**config.mk**
```make
export PLATFORM = ihp-sg13g2
export DESIGN_NAME = borrow_lookahead_sub_pipe
export DESIGN_NICKNAME = d
export VERILOG_FILES = /design/src/rtl/borrow_lookahead_sub_pipe.sv
export SDC_FILE = /design/constraint.sdc
export NUM_CORES = 1
export LEC_CHECK = 0
export BUFFER_PORTS_ARGS = -buffer_cell sg13g2_buf_2
export CAP_MARGIN = 15
export CELL_PAD_IN_SITES_DETAIL_PLACEMENT = 1
export CELL_PAD_IN_SITES_GLOBAL_PLACEMENT = 1
export CORE_UTILIZATION = 30
export DETAILED_ROUTE_END_ITERATION = 10
export PLACE_DENSITY_LB_ADDON = 0.1
export SLEW_MARGIN = 20
export SYNTH_ARGS = -nofsm -noshare
export SYNTH_HDL_FRONTEND = slang
export SYNTH_SLANG_ARGS = --single-unit
```
**constraint.sdc**
```tcl
create_clock -name clk -period 1.2 [get_ports clk]
set_input_delay 0.24 -clock clk [delete_from_list [all_inputs] [get_ports clk]]
set_output_delay 0.24 -clock clk [all_outputs]
set_load 0.1 [all_outputs]
```
**src/rtl/borrow_lookahead_sub_pipe.sv**
```systemverilog
// Pipelined WIDTH-bit subtractor D = A - B - B_in, one GROUP-bit borrow-lookahead slice per stage.
// Define SUB_FLAGS_EN to compute and pipeline the V (signed overflow) and Z (zero) flags.
module borrow_lookahead_sub_pipe #(
  parameter int unsigned WIDTH = 16,
  parameter int unsigned GROUP = 4
) (
  input  logic             clk,
  input  logic             rst,
  input  logic             in_valid,
  output logic             in_ready,
  input  logic [WIDTH-1:0] A,
  input  logic [WIDTH-1:0] B,
  input  logic             B_in,
  output logic             out_valid,
  input  logic             out_ready,
  output logic [WIDTH-1:0] D,
  output logic             B_out,
  output logic             V,
  output logic             Z
);

  localparam int unsigned N = WIDTH / GROUP;

  // Group subtract: flattened sum-of-products borrows, returns {borrow_out, diff}
  function automatic logic [GROUP:0] grp_sub(input logic [GROUP-1:0] a,
                                             input logic [GROUP-1:0] b,
                                             input logic             bin);
    logic [GROUP-1:0] g;
    logic [GROUP-1:0] p;
    logic [GROUP:0]   bw;
    logic             term;
    g = ~a & b;
    p = ~(a ^ b);
    for (int unsigned j = 0; j <= GROUP; j++) begin
      term = bin;
      for (int unsigned m = 0; m < j; m++) term = term & p[m];
      bw[j] = term;
      for (int unsigned m = 0; m < j; m++) begin
        term = g[m];
        for (int unsigned q = m + 1; q < j; q++) term = term & p[q];
        bw[j] = bw[j] | term;
      end
    end
    return {bw[GROUP], a ^ b ^ bw[GROUP-1:0]};
  endfunction

  logic [N-1:0]     vld_q;
  logic [N-1:0]     brw_q;
  logic [WIDTH-1:0] a_q [N];
  logic [WIDTH-1:0] b_q [N];
  logic [WIDTH-1:0] d_q [N];

  logic [N-1:0]     cur_vld;
  logic [N-1:0]     cur_bin;
  logic [WIDTH-1:0] cur_a [N];
  logic [WIDTH-1:0] cur_b [N];
  logic [WIDTH-1:0] nxt_d [N];
  logic [GROUP:0]   grp   [N];
  logic             adv;

  assign adv      = ~vld_q[N-1] | out_ready;
  assign in_ready = adv & ~rst;

  // Stage k resolves group k from the beat held in rank k-1 (inputs for stage 0)
  always_comb begin
    cur_vld[0] = in_valid & in_ready;
    cur_bin[0] = B_in;
    cur_a[0]   = A;
    cur_b[0]   = B;
    nxt_d[0]   = '0;
    for (int unsigned k = 1; k < N; k++) begin
      cur_vld[k] = vld_q[k-1];
      cur_bin[k] = brw_q[k-1];
      cur_a[k]   = a_q[k-1];
      cur_b[k]   = b_q[k-1];
      nxt_d[k]   = d_q[k-1];
    end
    for (int unsigned k = 0; k < N; k++) begin
      grp[k] = grp_sub(cur_a[k][k*GROUP +: GROUP], cur_b[k][k*GROUP +: GROUP], cur_bin[k]);
      nxt_d[k][k*GROUP +: GROUP] = grp[k][GROUP-1:0];
    end
  end

  // One global advance moves every rank, bubbles included
  always_ff @(posedge clk) begin
    if (rst) begin
      vld_q <= '0;
      brw_q <= '0;
      for (int unsigned k = 0; k < N; k++) begin
        a_q[k] <= '0;
        b_q[k] <= '0;
        d_q[k] <= '0;
      end
    end else if (adv) begin
      vld_q <= cur_vld;
      for (int unsigned k = 0; k < N; k++) begin
        brw_q[k] <= grp[k][GROUP];
        a_q[k]   <= cur_a[k];
        b_q[k]   <= cur_b[k];
        d_q[k]   <= nxt_d[k];
      end
    end
  end

  assign out_valid = vld_q[N-1];
  assign D         = d_q[N-1];
  assign B_out     = brw_q[N-1];

`ifdef SUB_FLAGS_EN
  logic v_q;
  logic z_q;

  // Flags are formed as the last group completes, so they travel with the beat
  always_ff @(posedge clk) begin
    if (rst) begin
      v_q <= 1'b0;
      z_q <= 1'b0;
    end else if (adv) begin
      v_q <= (cur_a[N-1][WIDTH-1] ^ cur_b[N-1][WIDTH-1]) &
             (nxt_d[N-1][WIDTH-1] ^ cur_a[N-1][WIDTH-1]);
      z_q <= (nxt_d[N-1] == '0);
    end
  end

  assign V = v_q;
  assign Z = z_q;
`else
  assign V = 1'b0;
  assign Z = 1'b0;
`endif

endmodule

```
==> impl_metrics.toml <==
[power]
combPwrFrac = 0.075
p_int_w = 0.00695
ir_drop_mv = 6.01
seq_power_share = 0.554
clkPwrFrac = 0.371
p_sw_w = 0.00148
leakagePower_nw = 984
power_density_mw_per_mm2 = 829
switching_share = 0.175

[worst_setup_path]
rr_worst_depth = 8
worstPathCellList = "nor2b_2 > or2_2 > inv_8 > buf_2 > buf_8 > buf_1 > a22oi_1 > inv_1"
start_kind = "register"
cpPeakStageDelay_ns = 0.18
worst_setup_path_end_kind = "register"
path_max_fanout = 8
path_buf_inv = 5
critPathTopFamily = "buffers and inverters"
arrival_ns = 1.28
r2r_start = "vld_q[3]"
crit_slowest_cell = "dfrbpq_2"
regToRegSetupSlack_ns = 0.10
cp.required_ns = 1.39
rr_endpoint = "a_q[0][5]"
path_class = "register to register"

[sta]
post-route-period-util = 0.915
worst_pin_slew_ns = 0.228
whs_ns = 0.130
final.setup.worst_slack_ns = 0.102
max_freq_mhz = 911
fin_skew_ns = 0.00485
slew_headroom = 0.909
setup_tns_ns = 0
rsz0062_at_grt = "no"
fin_crit_ns = 1.10
finalSetupViolations = 0
drv_fanout = 1
report.final.slew_viol_count = 0
final_hold_viol_count = 0

[run]
max-cap-violations = 0

[die]
ioPinCount = 58
rows = 42
fp.dieH_um = 198
initial_core_util = 0.310
die_area_mm2 = 0.0394
nWellTaps = 0
die_w_um = 198
core_area_mm2 = 0.0258

[final_layout]
fin_nets = 662
mostFrequentLayoutCells = "96 x tiehi, 95 x dfrbpq_1, 93 x inv_1"
drive_gt1_frac = 0.166
areaGrowthSynthToFinish_pct = 27.0
diodes = 0
final_common_cell = "tiehi"

[hold_path]
hp-start = "A[10]"
hold_depth = 3
holdCritPathClass = "primary input to register"
worstHoldEndpoint = "a_q[0][10]"

[status]
status = "complete, but fails checks"
violations = "max-fanout violations"

[synthesis]
syn_inst = 436
synth_cell_types = 32
syn_avg_cell_area_um2 = 18.4
synth_area_leaders = "dfrbpq_1 59%, a22oi_1 12%, inv_1 6.3%, xnor2_1 4.0%, buf_8 3.5%"
synth.largest_area_cell = "dfrbpq_1"
synth_seq_cells = 96
netlist_area_mm2 = 0.00801
yosysTopAreaCellShare = 0.587
synth-seq-area-share = 0.587
yosys_warnings = 1

[route]
wl_metal2_um = 8150
via_count = 3220
route.metal3.wl_um = 5540
drc_errors = 0
routed_wl_um = 13800
firstDrtPassIters = 4
via_per_inst = 5.05
dr.first_iter.drc_count = 119
antenna_left = 0
wire_per_inst_um = 21.6
dr_wl_metal4_um = 58

[grt]
grt_pass1_wl_um = 22200
grt_pass1_vias = 3571
grt_remaining_overflow = 0
grt_max_degree = 17
antenna_found_initial = 0
grtUsageTotal = 0.0492

[cts]
cts.hold.buffers_added = 0
clkLatencyLatePin_ns = 0.30
clk_pin_slew_ns = 0.03
cts_tree = "built"
clock_path_buffers = 2
clock-sinks = 96
cts_buffers = 17
clk_root_buffer_cell = "buf_8"
cts_htree_levels = 4

[placed_design]
pre_cts_ws_ns = 0.0377
gp_congestion = 0.468
io_buffers = 55
hpwl_um = 10600
flip-flops by register name, summed over array words and instances (netlist names):
signal	count
d_q	40
a_q	24
brw_q	4
vld_q	4
b_q	24
synth_stat cells:
cell type,n
and2_1,5
tiehi,1
nand2b_2,1
xor2_1,4
nand2_1,13
or2_1,5
nand3_1,6
or4_1,2
inv_1,93
a21oi_1,7
buf_4,1
mux2_1,1
nor2b_2,2
nor2b_1,9
nor2_1,12
nor4_1,2
buf_1,2
o21ai_1,12
nand4_1,2
a221oi_1,6
dfrbpq_1,96
nand2b_1,12
buf_16,1
nor3_2,1
nor3_1,4
xnor2_1,22
inv_8,1
a21o_1,2
tielo,1
buf_2,8
buf_8,12
a22oi_1,90
stage by stage:
stage	cells	utilization	total power, W	area (µm²)
after floorplan	532	-	0.00517	8710
after global placement	603	0.359	0.00533	9280
after CTS	638	0.394	0.00855	10200
after global routing	638	0.394	0.00875	10200
after detailed placement	603	0.359	0.00535	9280
final	638	0.394	0.00843	10200
layer usage:
metal | vias to the layer above | global-route usage | share of wire
Metal1 | 1836 | - | -
Metal2 | 1374 | 0.130 | 0.59
Metal3 | 10 | 0.0730 | 0.40
Metal4 | 0 | 0 | 0.0042
Metal5 | - | 0 | 0
cell type report:
cell class                      count  area [µm²]
Clock buffer                       32         858
Fill cell                        1803       15700
Inverter                           94         524
Sequential cell                    96        4700
Multi-Input combinational cell    220        2340
Timing Repair Buffer               98        1030
Tie cell                           98         711
worst max path at each step:
stage | from | endpoint | slack [ns] | depth (start not counted)
floorplan | vld_q[3] | in_ready | 0.08 | 6
global placement | out_ready | d_q[1][4] | 0.09 | 7
detailed placement | out_ready | a_q[0][4] | 0.04 | 7
CTS | vld_q[3] | in_ready | 0.01 | 5
global route | vld_q[3] | a_q[0][12] | 0.01 | 8
finish | vld_q[3] | a_q[0][5] | 0.10 | 8
logic make-up (layout without fill, tap and decap cells):
kind of cell / after synthesis / in the layout / synth area share
AO/OA/AOI/OAI: 117 / 117 / 0.157
XOR/XNOR: 26 / 26 / 0.0471
buffers and inverters: 118 / 224 / 0.119
flip-flops: 96 / 96 / 0.587
multiplexers: 1 / 1 / 0.00226
other: 2 / 98 / 0.00181
AND/OR/NAND/NOR: 76 / 76 / 0.0852
power by group through the flow:
stage               registers [W]  clock network (W)  logic [W]
CTS                       0.00467            0.00323   0.000641
floorplan                 0.00481                  0   0.000356
finish                    0.00467            0.00313   0.000636
global placement          0.00471                  0   0.000621
detailed placement        0.00471                  0   0.000633
global route              0.00469            0.00336   0.000703
worst register-to-register path: cells and delay by family, from the launching register on:
kind	cells	stage delay [ns]
buffers and inverters	5	0.45
AO/OA/AOI/OAI	1	0.11
flip-flops	1	0.18
AND/OR/NAND/NOR	2	0.24
repair_timing:
action / CTS / global route
resized for setup: 4 / 6
endpoints found under the setup margin: 1 / 33
setup buffers: 3 / 1
pin swaps: 1 / 1
Note: power is estimated with default switching activity, not from simulation.
